## config.mk

```make
export PLATFORM = asap7
export DESIGN_NAME = fft_stage_sequencer
export DESIGN_NICKNAME = d
export VERILOG_FILES = /design/src/rtl/fft_stage_sequencer.sv
export SDC_FILE = /design/constraint.sdc
export NUM_CORES = 1
export LEC_CHECK = 0
export BUFFER_PORTS_ARGS = -buffer_cell BUFx2_ASAP7_75t_R
export CAP_MARGIN = 0
export CORE_UTILIZATION = 45
export CORNER = BC
export CTS_BUF_LIST = BUFx16f_ASAP7_75t_R
export DETAILED_ROUTE_END_ITERATION = 16
export GPL_TIMING_DRIVEN = 0
export MAX_ROUTING_LAYER = M5
export PLACE_DENSITY_LB_ADDON = 0.1
export SLEW_MARGIN = 5
export SYNTH_ARGS = -nofsm -noshare
export SYNTH_HDL_FRONTEND = slang
export SYNTH_SLANG_ARGS = --single-unit
```

## constraint.sdc

```tcl
# times in ps, capacitances in fF
create_clock -name clk -period 280 [get_ports clk]
set_input_delay 28 -clock clk [delete_from_list [all_inputs] [get_ports clk]]
set_output_delay 28 -clock clk [all_outputs]
set_load 0.5 [all_outputs]
```

## src/rtl/fft_stage_sequencer.sv

```systemverilog
// Runtime-configurable address/control sequencer for an in-place radix-2 DIT FFT.
// A single FSM walks every stage, drains the butterfly pipeline, then paces read-out.
module fft_stage_sequencer #(
    parameter int MAX_LOG = 10,
    parameter int WB_LAT  = 3,
    parameter int TW_W    = MAX_LOG - 1
) (
    input  logic               clk,
    input  logic               rst_n,
    input  logic               start,
    input  logic [3:0]         log2n,
    input  logic               inverse,
    input  logic               bitrev_out,
    input  logic               en_out,
    output logic               busy,
    output logic               rd_en,
    output logic [MAX_LOG-1:0] rd_ptr,
    output logic [TW_W-1:0]    rd_angle,
    output logic               tw_conj,
    output logic [3:0]         stage,
    output logic               wr_en,
    output logic [MAX_LOG-1:0] wr_ptr,
    output logic               finish_fft,
    output logic               out_valid,
    output logic               done
);
    localparam int BW = MAX_LOG - 1;
    localparam int DW = $clog2(WB_LAT + 1);

    typedef enum logic [2:0] {IDLE, COMPUTE, DRAIN, OUTPUT, DONE} state_t;

    state_t             state, state_n;
    logic [3:0]         len_log, len_log_n;
    logic               brev, brev_n;
    logic [3:0]         stage_n;
    logic [BW-1:0]      b, b_n, b_last;
    logic               leg, leg_n;
    logic [DW-1:0]      dcnt, dcnt_n;
    logic [MAX_LOG:0]   oi, oi_n, n_len;
    logic               busy_n, rd_en_n, conj_n, fin_n, ov_n, done_n;
    logic [MAX_LOG-1:0] ptr_n;
    logic [TW_W-1:0]    ang_n;
    logic               en_sr  [WB_LAT];
    logic [MAX_LOG-1:0] ptr_sr [WB_LAT];

    function automatic logic [3:0] clamp_log(input logic [3:0] v);
        if (v == 4'd0) return 4'd1;
        if (v > 4'(MAX_LOG)) return 4'(MAX_LOG);
        return v;
    endfunction

    function automatic logic [MAX_LOG-1:0] low_mask(input logic [3:0] sv);
        return (MAX_LOG'(1) << sv) - MAX_LOG'(1);
    endfunction

    // g*2h + p + leg*h is b with the leg bit inserted at position s
    function automatic logic [MAX_LOG-1:0] bfly_addr(input logic [3:0] sv, input logic [BW-1:0] bv,
                                                     input logic lv);
        logic [MAX_LOG-1:0] bx;
        bx = MAX_LOG'(bv);
        return ((bx & ~low_mask(sv)) << 1) | (bx & low_mask(sv)) | (MAX_LOG'(lv) << sv);
    endfunction

    function automatic logic [TW_W-1:0] bfly_angle(input logic [3:0] sv, input logic [BW-1:0] bv);
        return TW_W'(MAX_LOG'(bv) & low_mask(sv)) << (4'(MAX_LOG - 1) - sv);
    endfunction

    function automatic logic [MAX_LOG-1:0] bit_rev(input logic [MAX_LOG-1:0] v, input logic [3:0] lv);
        logic [MAX_LOG-1:0] r;
        r = '0;
        for (int unsigned k = 0; k < MAX_LOG; k++) r[k] = v[MAX_LOG-1-k];
        return r >> (4'(MAX_LOG) - lv);
    endfunction

    assign n_len  = (MAX_LOG+1)'(1) << len_log;
    assign b_last = BW'((n_len >> 1) - (MAX_LOG+1)'(1));

    always_comb begin
        state_n   = state;
        len_log_n = len_log;
        brev_n    = brev;
        conj_n    = tw_conj;
        stage_n   = stage;
        b_n       = b;
        leg_n     = leg;
        dcnt_n    = dcnt;
        oi_n      = oi;
        rd_en_n   = 1'b0;
        ptr_n     = '0;
        ang_n     = '0;
        fin_n     = 1'b0;
        ov_n      = 1'b0;
        done_n    = 1'b0;
        case (state)
            IDLE: if (start) begin
                state_n   = COMPUTE;
                len_log_n = clamp_log(log2n);
                brev_n    = bitrev_out;
                conj_n    = inverse;
                stage_n   = '0;
                b_n       = '0;
                leg_n     = 1'b0;
                dcnt_n    = '0;
                oi_n      = '0;
                rd_en_n   = 1'b1;
            end
            COMPUTE: begin
                if (leg && b == b_last) begin
                    state_n = DRAIN;
                    dcnt_n  = '0;
                end else begin
                    leg_n   = ~leg;
                    b_n     = leg ? b + BW'(1) : b;
                    rd_en_n = 1'b1;
                    ptr_n   = bfly_addr(stage, b_n, leg_n);
                    ang_n   = bfly_angle(stage, b_n);
                end
            end
            DRAIN: begin
                if (dcnt == DW'(WB_LAT - 1)) begin
                    if (stage < len_log - 4'd1) begin
                        state_n = COMPUTE;
                        stage_n = stage + 4'd1;
                        b_n     = '0;
                        leg_n   = 1'b0;
                        rd_en_n = 1'b1;
                    end else begin
                        state_n = OUTPUT;
                        fin_n   = 1'b1;
                        oi_n    = '0;
                    end
                end else begin
                    dcnt_n = dcnt + DW'(1);
                end
            end
            OUTPUT: begin
                // oi == N means the last address has gone out; done follows a cycle later
                if (oi == n_len) begin
                    state_n = DONE;
                    done_n  = 1'b1;
                end else if (en_out) begin
                    ov_n  = 1'b1;
                    ptr_n = brev ? bit_rev(oi[MAX_LOG-1:0], len_log) : oi[MAX_LOG-1:0];
                    oi_n  = oi + (MAX_LOG+1)'(1);
                end
            end
            DONE: begin
                state_n = IDLE;
                conj_n  = 1'b0;
                stage_n = '0;
            end
            default: state_n = IDLE;
        endcase
        busy_n = (state_n != IDLE);
    end

    always_ff @(posedge clk or negedge rst_n) begin
        if (!rst_n) begin
            state      <= IDLE;
            len_log    <= '0;
            brev       <= 1'b0;
            tw_conj    <= 1'b0;
            stage      <= '0;
            b          <= '0;
            leg        <= 1'b0;
            dcnt       <= '0;
            oi         <= '0;
            busy       <= 1'b0;
            rd_en      <= 1'b0;
            rd_ptr     <= '0;
            rd_angle   <= '0;
            finish_fft <= 1'b0;
            out_valid  <= 1'b0;
            done       <= 1'b0;
            for (int unsigned k = 0; k < WB_LAT; k++) begin
                en_sr[k]  <= 1'b0;
                ptr_sr[k] <= '0;
            end
        end else begin
            state      <= state_n;
            len_log    <= len_log_n;
            brev       <= brev_n;
            tw_conj    <= conj_n;
            stage      <= stage_n;
            b          <= b_n;
            leg        <= leg_n;
            dcnt       <= dcnt_n;
            oi         <= oi_n;
            busy       <= busy_n;
            rd_en      <= rd_en_n;
            rd_ptr     <= ptr_n;
            rd_angle   <= ang_n;
            finish_fft <= fin_n;
            out_valid  <= ov_n;
            done       <= done_n;
            en_sr[0]   <= rd_en;
            ptr_sr[0]  <= rd_en ? rd_ptr : '0;
            for (int unsigned k = 1; k < WB_LAT; k++) begin
                en_sr[k]  <= en_sr[k-1];
                ptr_sr[k] <= ptr_sr[k-1];
            end
        end
    end

    assign wr_en  = en_sr[WB_LAT-1];
    assign wr_ptr = ptr_sr[WB_LAT-1];
endmodule

```

==> results of run 1 <==
## critical path, cell delays in order, from the launching register on
cell and delay (ps):
DFFASRHQNx1 50, INVx1 18, BUFx2 31, AO21x1 21, AO221x1 20, OR4x1 35, NOR3x1 20, AO211x2 34
AO221x1 24
## layout by cell type (no fill, tap or decap), types with 2 or more instances in the layout
cell,instances
AND2x2,35
AND3x1,34
AND4x1,9
AND5x1,2
AO211x2,3
AO21x1,52
AO221x1,7
AO22x1,7
AO32x1,31
AOI211x1,2
AOI21x1,2
AOI22x1,2
BUFx16f,11
BUFx2,87
BUFx3,13
BUFx4f,3
BUFx6f,5
CKINVDCx6p67,4
DFFASRHQNx1,92
INVx1,97
INVx2,2
MAJx2,2
NAND2x1,36
NAND3x1,2
NOR2x1,37
NOR3x1,2
OA211x2,23
OA21x2,22
OA31x2,3
OAI21x1,15
OAI22x1,7
OR2x2,20
OR3x1,29
OR4x1,9
OR4x2,2
OR5x1,2
TIEHIx1,92
XNOR2x2,14
XOR2x2,4
## stage by stage
stage                     utilization (%)  hold WS (ps)  instance area (um2)  cells  power [mW]
after global placement               51.5          30.9                 99.2    916        2.04
after CTS                            54.4          8.87                  105    936        2.62
after detailed placement             51.8          31.1                 99.8    918        2.06
after floorplan                         -          11.1                 92.6    765        1.83
after global routing                 54.5          10.1                  105    937        2.71
final                                54.5          8.87                  105    937        2.63
## worst min path at each step
| stage | to | slack, ps | cells past startpoint |
|---|---|---|---|
| 3_5_place_dp | wr_ptr[9] | 31 | 1 |
| 2_1_floorplan | b[0] | 11 | 0 |
| 6_report | state[0] | 9 | 2 |
| 3_3_place_gp | wr_ptr[1] | 31 | 1 |
| 5_1_grt | state[0] | 10 | 2 |
| 4_1_cts | state[0] | 9 | 2 |
## sequential cells by signal, indices dropped and copies added (netlist names)
register and flops:
len_log 4, ptr_sr 20, wr_en 1, oi 11
stage 4, done 1, finish_fft 1, rd_angle 9
tw_conj 1, out_valid 1, wr_ptr 10, brev 1
dcnt 2, leg 1, rd_ptr 10, rd_en 1
b 9, busy 1, state 2, en_sr 2
## layout make-up
class | instances | area (um2) | share of cell area (%)
Timing Repair Buffer | 54 | 4.45 | 4.24
Inverter | 100 | 4.43 | 4.23
Tie cell | 92 | 4.02 | 3.84
Clock buffer | 9 | 2.89 | 2.75
Buffer | 56 | 4.75 | 4.53
Tap cell | 102 | 2.97 | 2.84
Clock inverter | 7 | 1.91 | 1.82
Multi-Input combinational cell | 425 | 44.6 | 42.5
Sequential cell | 92 | 34.9 | 33.2
## layer usage
metal / routed length (um) / GRT usage [%] / up-vias
M3: 999 / 19.4 / 427
M7: 0 / - / -
M5: 35 / 1.71 / 0
M6: 0 / - / 0
M1: - / - / 2523
M2: 767 / 21.6 / 3759
M4: 149 / 1.69 / 46
## report_power, final
part | switching, mW | internal, mW
sequential | 0.0726 | 0.555
clock | 0.248 | 0.318
combinational | 0.775 | 0.661
total | 1.10 | 1.54
## repair_timing
action                     in CTS  in global routing
setup endpoints to repair       0                  6
hold buffers                    2                  0
gates resized for setup         0                  2
hold endpoints to repair        8                  0
setup buffers                   0                  1
## cells by family (layout without fill, tap and decap cells)
kind of cell	Yosys count	in the layout	synth area share (%)
simple gates	225	225	23.3
compound gates	179	179	23.2
buf+inv	156	226	10.3
flops	92	92	39.3
xor+xnor	19	19	3.45
fa+ha+maj	2	2	0.296
other cells	1	92	0.0493
==> impl_metrics.yaml, run 1 <==
clock_tree:
  htreeDepth: 3
  cts_made_buffers: 9
  clk_latency_ps: 40
  cts.sinks: 92
  clock_path_buffers: 2
  clk_pin_slew_ps: 11
  cts_tree: "built"
  cts_root_buffer: "BUFx16f"
synth:
  yosys-top-cells-area: "DFFASRHQNx1 (39%), AO21x1 (5.1%), INVx1 (4.8%), AO32x1 (4.1%), NOR2x1 (3.7%)"
  yosys.area.top_type: "DFFASRHQNx1"
  yosysMostFrequentCell: "INVx1"
  synth-seq-cells: 92
  synth-async-reset-ratio_pct: 100
  netlist_area_um2: 88.7
  synthTopCellsByCount: "INVx1 (97), DFFASRHQNx1 (92), AO21x1 (52)"
  synth_cell_type_count: 48
  netlist_instances: 674
  avgSynthCellArea_um2: 0.132
  synth_warnings: 1
  seq_area_frac_synth_pct: 39.3
  synth_top_area_share_pct: 39.3
  ys.flop_type: "DFFASRHQNx1"
floorplanning:
  die_y_um: 16.0
  die_x_um: 16.0
  initial_core_util_pct: 46.0
  pin_count: 50
  core_um2: 193
  die_area_um2: 257
  fp-row-count: 51
placed_design:
  place_hpwl_mm: 1.51
  numPortBuffers: 49
  dp_slack_ps: 11.2
  gp_congestion: 0.626
global_route:
  grtUsageTotal_pct: 11.9
  gr-total-overflow: 0
  grt_max_degree: 44
  grt_pass1_wl_mm: 3.05
  first_global_vias: 5991
route:
  ant_nets: 0
  drtPass1Iterations: 4
  wl_mm: 1.95
  wl_per_cell_um: 2.08
  routed_via_density: 7.21
  drc_errors: 0
  vias: 6755
  drtIter0Drc: 221
sta:
  setup_viol: 0
  tns_ps: 0
  layout_min_cycle_time_ps: 272
  rsz0062_at_grt: "no"
  fin_crit_sh_pct: 97.1
  max-slew-margin-rel_pct: 72.8
  fin_worst_skew_ps: 4.70
  tightest_slew_ps: 86.9
  fin_ws_ps: 8.07
  fmax_mhz: 3680
  hold_viol: 0
  drv_slew: 0
worst_setup_path:
  regToRegSetupSlack_ps: 8
  critPathCaptureType: "flip-flop"
  critPathMaxFanout: 10
  rr_worst_depth: 8
  r2r_start: "len_log[3]"
  rr_endpoint: "b[6]"
  crit_type: "reg2reg"
  cp.required_ps: 303
  crit_arrival_ps: 295
  worstSetupEndpoint: "b[6]"
  crit_path_start: "len_log[3]"
  cp-start-kind: "flip-flop"
power:
  ir_drop_mv: 8.43
  power.density_nw_per_um2: 25100
  leakage_nw: 58.3
status:
  status: "finished, final reports clean"
run:
  maxCapViolations: 0
min_path:
  hp-class: "in2async"
cells_and_area:
  drive_gt1_share_pct: 31.9
  diodes: 0
  fill_cells: 1053
  nets: 840
  area_growth_syn_to_layout_pct: 18.3
(Power assumes the default switching activity.)
==> run 2, diff against run 1 <==
Settings changed: CORE_MARGIN set to 1.5, HOLD_SLACK_MARGIN set to 10.0.
==> run 2 against run 1 <==
  * Via count fell by 1.1%
  * Count of clock-buffer cells in the layout did not move
  * Core utilization rose by 0.30 points
  * Hold slack improved by 3.8 ps
  * Sequential power barely moved
  * Critical path depth did not move
  * Routed wire length rose by 1.5%
  * Critical path type unchanged
  * Largest cell class unchanged
  * Largest power group unchanged
==> impl_metrics.yaml, run 2 (same netlist as run 1, synthesis figures left out) <==
status:
  status: "finished, final reports clean"
power:
  seqPwrFrac_pct: 23.8
  power.density_nw_per_um2: 25000
  ir_drop_mv: 5.88
  p_sw_share_pct: 41.6
  internal_power_mw: 1.54
  clockPowerShare_pct: 21.4
  combPwrFrac_pct: 54.8
  power.switching_mw: 1.10
  leakage_nw: 58.7
clock_tree:
  cts_made_buffers: 9
  cts.sinks: 92
  cts_root_buffer: "BUFx16f"
  htreeDepth: 3
  cts_tree: "built"
  clk_latency_ps: 39
  clk_pin_slew_ps: 11
  clock_path_buffers: 2
cells_and_area:
  layout_commonest_cell: "INVx1"
  largest_register_ffs: 20
  diodes: 0
  area_growth_syn_to_layout_pct: 18.9
  largestRegisters: "ptr_sr (20), oi (11)"
  layout_common_cells: "INVx1 (97), DFFASRHQNx1 (92), TIEHIx1 (92), BUFx2 (89), AO21x1 (52)"
  multi_input_area_um2: 44.7
  regArea_um2: 34.9
  largest_register: "ptr_sr"
  nets: 843
  fill_cells: 1035
  drive_gt1_share_pct: 32.2
route:
  drc_errors: 0
  wl_mm: 1.98
  drtIter0Drc: 133
  vias: 6679
  wl_per_cell_um: 2.11
  route.m4.wl_um: 147
  wl_m2_um: 786
  routed-wl-m3_mm: 1.01
  routed_via_density: 7.11
  drtPass1Iterations: 4
  ant_nets: 0
worst_setup_path:
  critPathCaptureType: "flip-flop"
  cp.depth: 8
  cp-start-kind: "flip-flop"
  crit_path_max_incr_delay_ps: 39
  cp_slowest_cell: "DFFASRHQNx1"
  crit_buf_inv: 1
  critPathTopFamily: "simple AND/OR/NAND/NOR gates"
  rr_worst_depth: 8
  rr_endpoint: "oi[7]"
  path_cells: "BUFx3, AND3x1, XNOR2x2, NAND3x1, AND4x2, AND5x1, XNOR2x2, AND2x2"
  critPathMaxFanout: 10
  crit_arrival_ps: 296
  crit_type: "reg2reg"
  r2r_start: "len_log[1]"
  crit_top_cell: "XNOR2x2"
  regToRegSetupSlack_ps: 9
  cp.required_ps: 305
placed_design:
  place_hpwl_mm: 1.54
  gp_congestion: 0.614
  dp_slack_ps: 10.2
  numPortBuffers: 49
sta:
  tns_ps: 0
  hold_viol: 0
  tightest_slew_ps: 84.3
  max-slew-margin-rel_pct: 73.6
  rsz0062_at_grt: "no"
  drv_slew: 0
  fin_ws_ps: 8.73
  fin_worst_skew_ps: 3.31
  setup_viol: 0
  fin_crit_sh_pct: 96.9
  layout_min_cycle_time_ps: 271
  fmax_mhz: 3690
min_path:
  hp-start: "log2n[2]"
  min_to: "len_log[2]"
  whs_path_depth: 3
  hp-class: "in2reg"
global_route:
  gr-total-overflow: 0
  use_m4_pct: 1.58
  grt_use_m3_pct: 17.3
  first_global_vias: 6062
  grt_use_m2_pct: 19.7
  grt_pass1_wl_mm: 3.09
  grtUsageTotal_pct: 10.9
  grt_max_degree: 30
  busiest_layer: "M2"
floorplanning:
  die_x_um: 17.0
  die_y_um: 17.0
  die_area_um2: 290
  initial_core_util_pct: 46.0
  core_um2: 193
  pin_count: 50
  fp-row-count: 51
run:
  maxCapViolations: 0
## run 2: changes by cell type in the layout (fill, tap and decap cells not counted)
cell and change:
CKINVDCx6p67 +1, BUFx12f +1, NAND3x1 -1, BUFx2 +2
CKINVDCx8 -1, NAND3x2 +1
## run 2: worst max path at each step
| stage | startpoint | slack, ps | end |
|---|---|---|---|
| detailed placement | len_log[0] | 10 | rd_angle[7] |
| global route | len_log[3] | 4 | b[6] |
| finish | len_log[1] | 9 | oi[7] |
| CTS | len_log[0] | 6 | rd_angle[7] |
| global placement | len_log[0] | 11 | rd_angle[7] |
| floorplan | len_log[3] | 30 | b[6] |
## run 2: power by group through the flow
stage	sequential (mW)	combinational, mW	clock (mW)
floorplan	0.628	1.20	0
global placement	0.636	1.41	0
detailed placement	0.638	1.42	0
CTS	0.629	1.42	0.570
global route	0.633	1.50	0.585
finish	0.627	1.44	0.564
## run 2: per-stage QoR
step           cells  utilization [%]  power [mW]  hold WS [ps]  area, um2
4_1_cts          939             54.6        2.62          10.4        105
2_1_floorplan    765                -        1.83          11.1       92.6
6_report         940             54.8        2.63          12.7        105
3_3_place_gp     916             51.5        2.04          30.9       99.2
5_1_grt          940             54.8        2.72          12.2        105
3_5_place_dp     919             52.0        2.06          31.1        100
## run 2: repair_timing
action | 4_1_cts | 5_1_grt
setup endpoints to repair | 0 | 7
gates resized for setup | 0 | 3
hold buffers | 4 | 0
setup buffers | 0 | 1
endpoints found under the hold margin | 20 | 0
## run 2: final cells by class
cell class / instances / area share, %
buffer: 56 / 4.51
clock buffer: 9 / 2.74
clock inverter: 7 / 1.84
inverter: 100 / 4.20
multi-input combinational: 425 / 42.4
sequential: 92 / 33.1
tap: 102 / 2.82
tie: 92 / 3.82
timing repair buffer: 57 / 4.60
## run 2: worst reg2reg max path, stage delays in order (launching register included)
cell         delay [ps]
DFFASRHQNx1          39
BUFx3                23
AND3x1               33
XNOR2x2              37
NAND3x1              17
AND4x2               36
AND5x1               36
XNOR2x2              22
AND2x2               14
## run 2: layer usage
layer / up-vias / share of wire, %
M2: 3731 / 40
M3: 384 / 51
M4: 37 / 7.4
M6: 0 / 0
M5: 0 / 1.9
M7: - / 0
M1: 2527 / -
==> run 3, diff against run 2 <==
--- a/config.mk
+++ b/config.mk
@@ -16,5 +16,5 @@
 export HOLD_SLACK_MARGIN = 10.0
 export MAX_ROUTING_LAYER = M5
-export PLACE_DENSITY_LB_ADDON = 0.1
+export PLACE_DENSITY = 0.67
 export SLEW_MARGIN = 5
 export SYNTH_ARGS = -nofsm -noshare
==> constraint.sdc (replaced) <==
# times in ps, capacitances in fF
create_clock -name clk -period 280 [get_ports clk]
set_input_delay 28 -clock clk [delete_from_list [all_inputs] [get_ports clk]]
set_output_delay 28 -clock clk [all_outputs]
set_load 10 [all_outputs]
==> run 3 against run 2 <==
  * Register-to-register slack about the same
  * Critical path depth increased by 2
  * Core utilization decreased by 0.34 points
  * Clock skew increased by 0.52 ps
  * Critical path type unchanged
  * Largest cell class unchanged
  * Largest power group unchanged
  * Highest routed layer unchanged
==> impl_metrics.yaml, run 3 (same netlist as run 1, synthesis figures left out) <==
status:
  status: "finished, final reports clean"
route:
  route.m4.wl_um: 174
  ant_nets: 0
  drtPass1Iterations: 4
  drtIter0Drc: 154
  routed-wl-m3_um: 973
  drc_errors: 0
  top_layer: "M5"
  wl_per_cell_um: 2.05
  routed_via_density: 7.17
  wl_mm: 1.92
  vias: 6716
  wl_m2_um: 737
sta:
  fmax_mhz: 3670
  drv_slew: 0
  rsz0062_at_grt: "no"
  fin_crit_sh_pct: 97.3
  fin_worst_skew_ps: 3.84
  tns_ps: 0
  max-slew-margin-rel_pct: 60.4
  layout_min_cycle_time_ps: 272
  setup_viol: 0
  hold_viol: 0
  tightest_slew_ps: 127
global_route:
  grtUsageTotal_pct: 10.5
  first_global_vias: 5985
  gr-total-overflow: 0
  grt_pass1_wl_mm: 3.01
  grt_max_degree: 93
clock_tree:
  cts_root_buffer: "BUFx16f"
  clk_pin_slew_ps: 12
  clk_latency_ps: 39
  cts_tree: "built"
  cts_resized: 0
  cts.sinks: 92
  clock_path_buffers: 2
  htreeDepth: 3
  cts_made_buffers: 9
cells_and_area:
  area_growth_syn_to_layout_pct: 18.2
  largestRegisters: "ptr_sr (20), oi (11)"
  nets: 840
  multi_input_area_um2: 44.6
  largest_register: "ptr_sr"
  largest_register_ffs: 20
  drive_gt1_share_pct: 31.9
  layout_common_cells: "INVx1 (97), DFFASRHQNx1 (92), TIEHIx1 (92), BUFx2 (88), AO21x1 (52)"
  regArea_um2: 34.9
  diodes: 0
  fill_cells: 1000
  layout_commonest_cell: "INVx1"
worst_setup_path:
  critPathTopFamily: "buffers and inverters"
  cp-start-kind: "flip-flop"
  crit_type: "reg2reg"
  path_cells: "BUFx3, INVx1, BUFx2, AND4x1, OAI21x1, AO21x1, OA31x2, BUFx2, AND2x2, AND4x1"
  crit_buf_inv: 4
  critPathCaptureType: "flip-flop"
  critPathMaxFanout: 10
  cp_slowest_cell: "DFFASRHQNx1"
  cp.required_ps: 303
  crit_arrival_ps: 295
  crit_path_max_incr_delay_ps: 47
power:
  fin_total_pwr_mw: 2.78
  power.switching_mw: 1.24
  clockPowerShare_pct: 19.8
  internal_power_mw: 1.54
  leakage_nw: 58.2
  ir_drop_mv: 6.36
  seqPwrFrac_pct: 22.6
  combPwrFrac_pct: 57.6
  p_sw_share_pct: 44.7
  power.density_nw_per_um2: 26500
placed_design:
  numPortBuffers: 49
  place_hpwl_mm: 1.46
  gp_congestion: 0.611
floorplanning:
  pin_count: 50
  die_y_um: 17.0
  initial_core_util_pct: 46.0
  die_x_um: 17.0
  die_area_um2: 290
  core_um2: 193
  fp-row-count: 51
run:
  maxCapViolations: 0
min_path:
  hp-class: "in2async"
[run 3: final timing paths]
check / end / depth (start not counted) / from / slack (ps)
worst max-delay path: rd_angle[7] / 10 / len_log[0] / 8
worst max register to register: rd_angle[7] / 10 / len_log[0] / 8
min in group clk: brev / 3 / bitrev_out / 13
worst min-delay path: finish_fft / 1 / rst_n / 10
max in group asynchronous: rd_ptr[7] / 3 / rst_n / 166
worst min register to register: wr_ptr[1] / 1 / ptr_sr[11] / 28
[run 3: power by group through the flow]
stage               Sequential, mW  Clock, mW  Combinational, mW
global route                 0.634      0.573               1.65
floorplan                    0.628          0               1.36
global placement             0.635          0               1.56
CTS                          0.630      0.557               1.58
finish                       0.627      0.550               1.60
detailed placement           0.638          0               1.57
[run 3: area by class of cell]
| type | instances | share of cell area [%] |
|---|---|---|
| Tie cell | 92 | 3.84 |
| Multi-Input combinational cell | 425 | 42.5 |
| Inverter | 100 | 4.23 |
| Timing Repair Buffer | 54 | 4.26 |
| Clock inverter | 7 | 1.75 |
| Sequential cell | 92 | 33.3 |
| Buffer | 56 | 4.51 |
| Tap cell | 102 | 2.84 |
| Clock buffer | 9 | 2.75 |
[run 3: through the flow]
step                worst slack (ps)  hold WS (ps)  std cells  cell area, um2  utilization (%)
detailed placement              11.1          31.1        916            99.2             51.5
floorplan                       25.2          11.1        765            92.6                -
CTS                             6.89          11.5        933             104             54.0
finish                          7.54          9.84        937             105             54.4
global placement                12.0          30.9        916            99.2             51.5
global route                    1.61          10.6        937             105             54.4
[run 3: repair_timing]
| item | in CTS | in global routing |
|---|---|---|
| endpoints found under the hold margin | 1 | 0 |
| setup buffers | 0 | 2 |
| endpoints found under the setup margin | 0 | 9 |
| hold buffers | 1 | 0 |
[run 3: routing by layer]
layer | global-route usage [%] | vias up
M7 | - | -
M6 | - | 0
M5 | 1.66 | 0
M4 | 1.45 | 28
M3 | 16.6 | 443
M2 | 19.2 | 3722
M1 | - | 2523
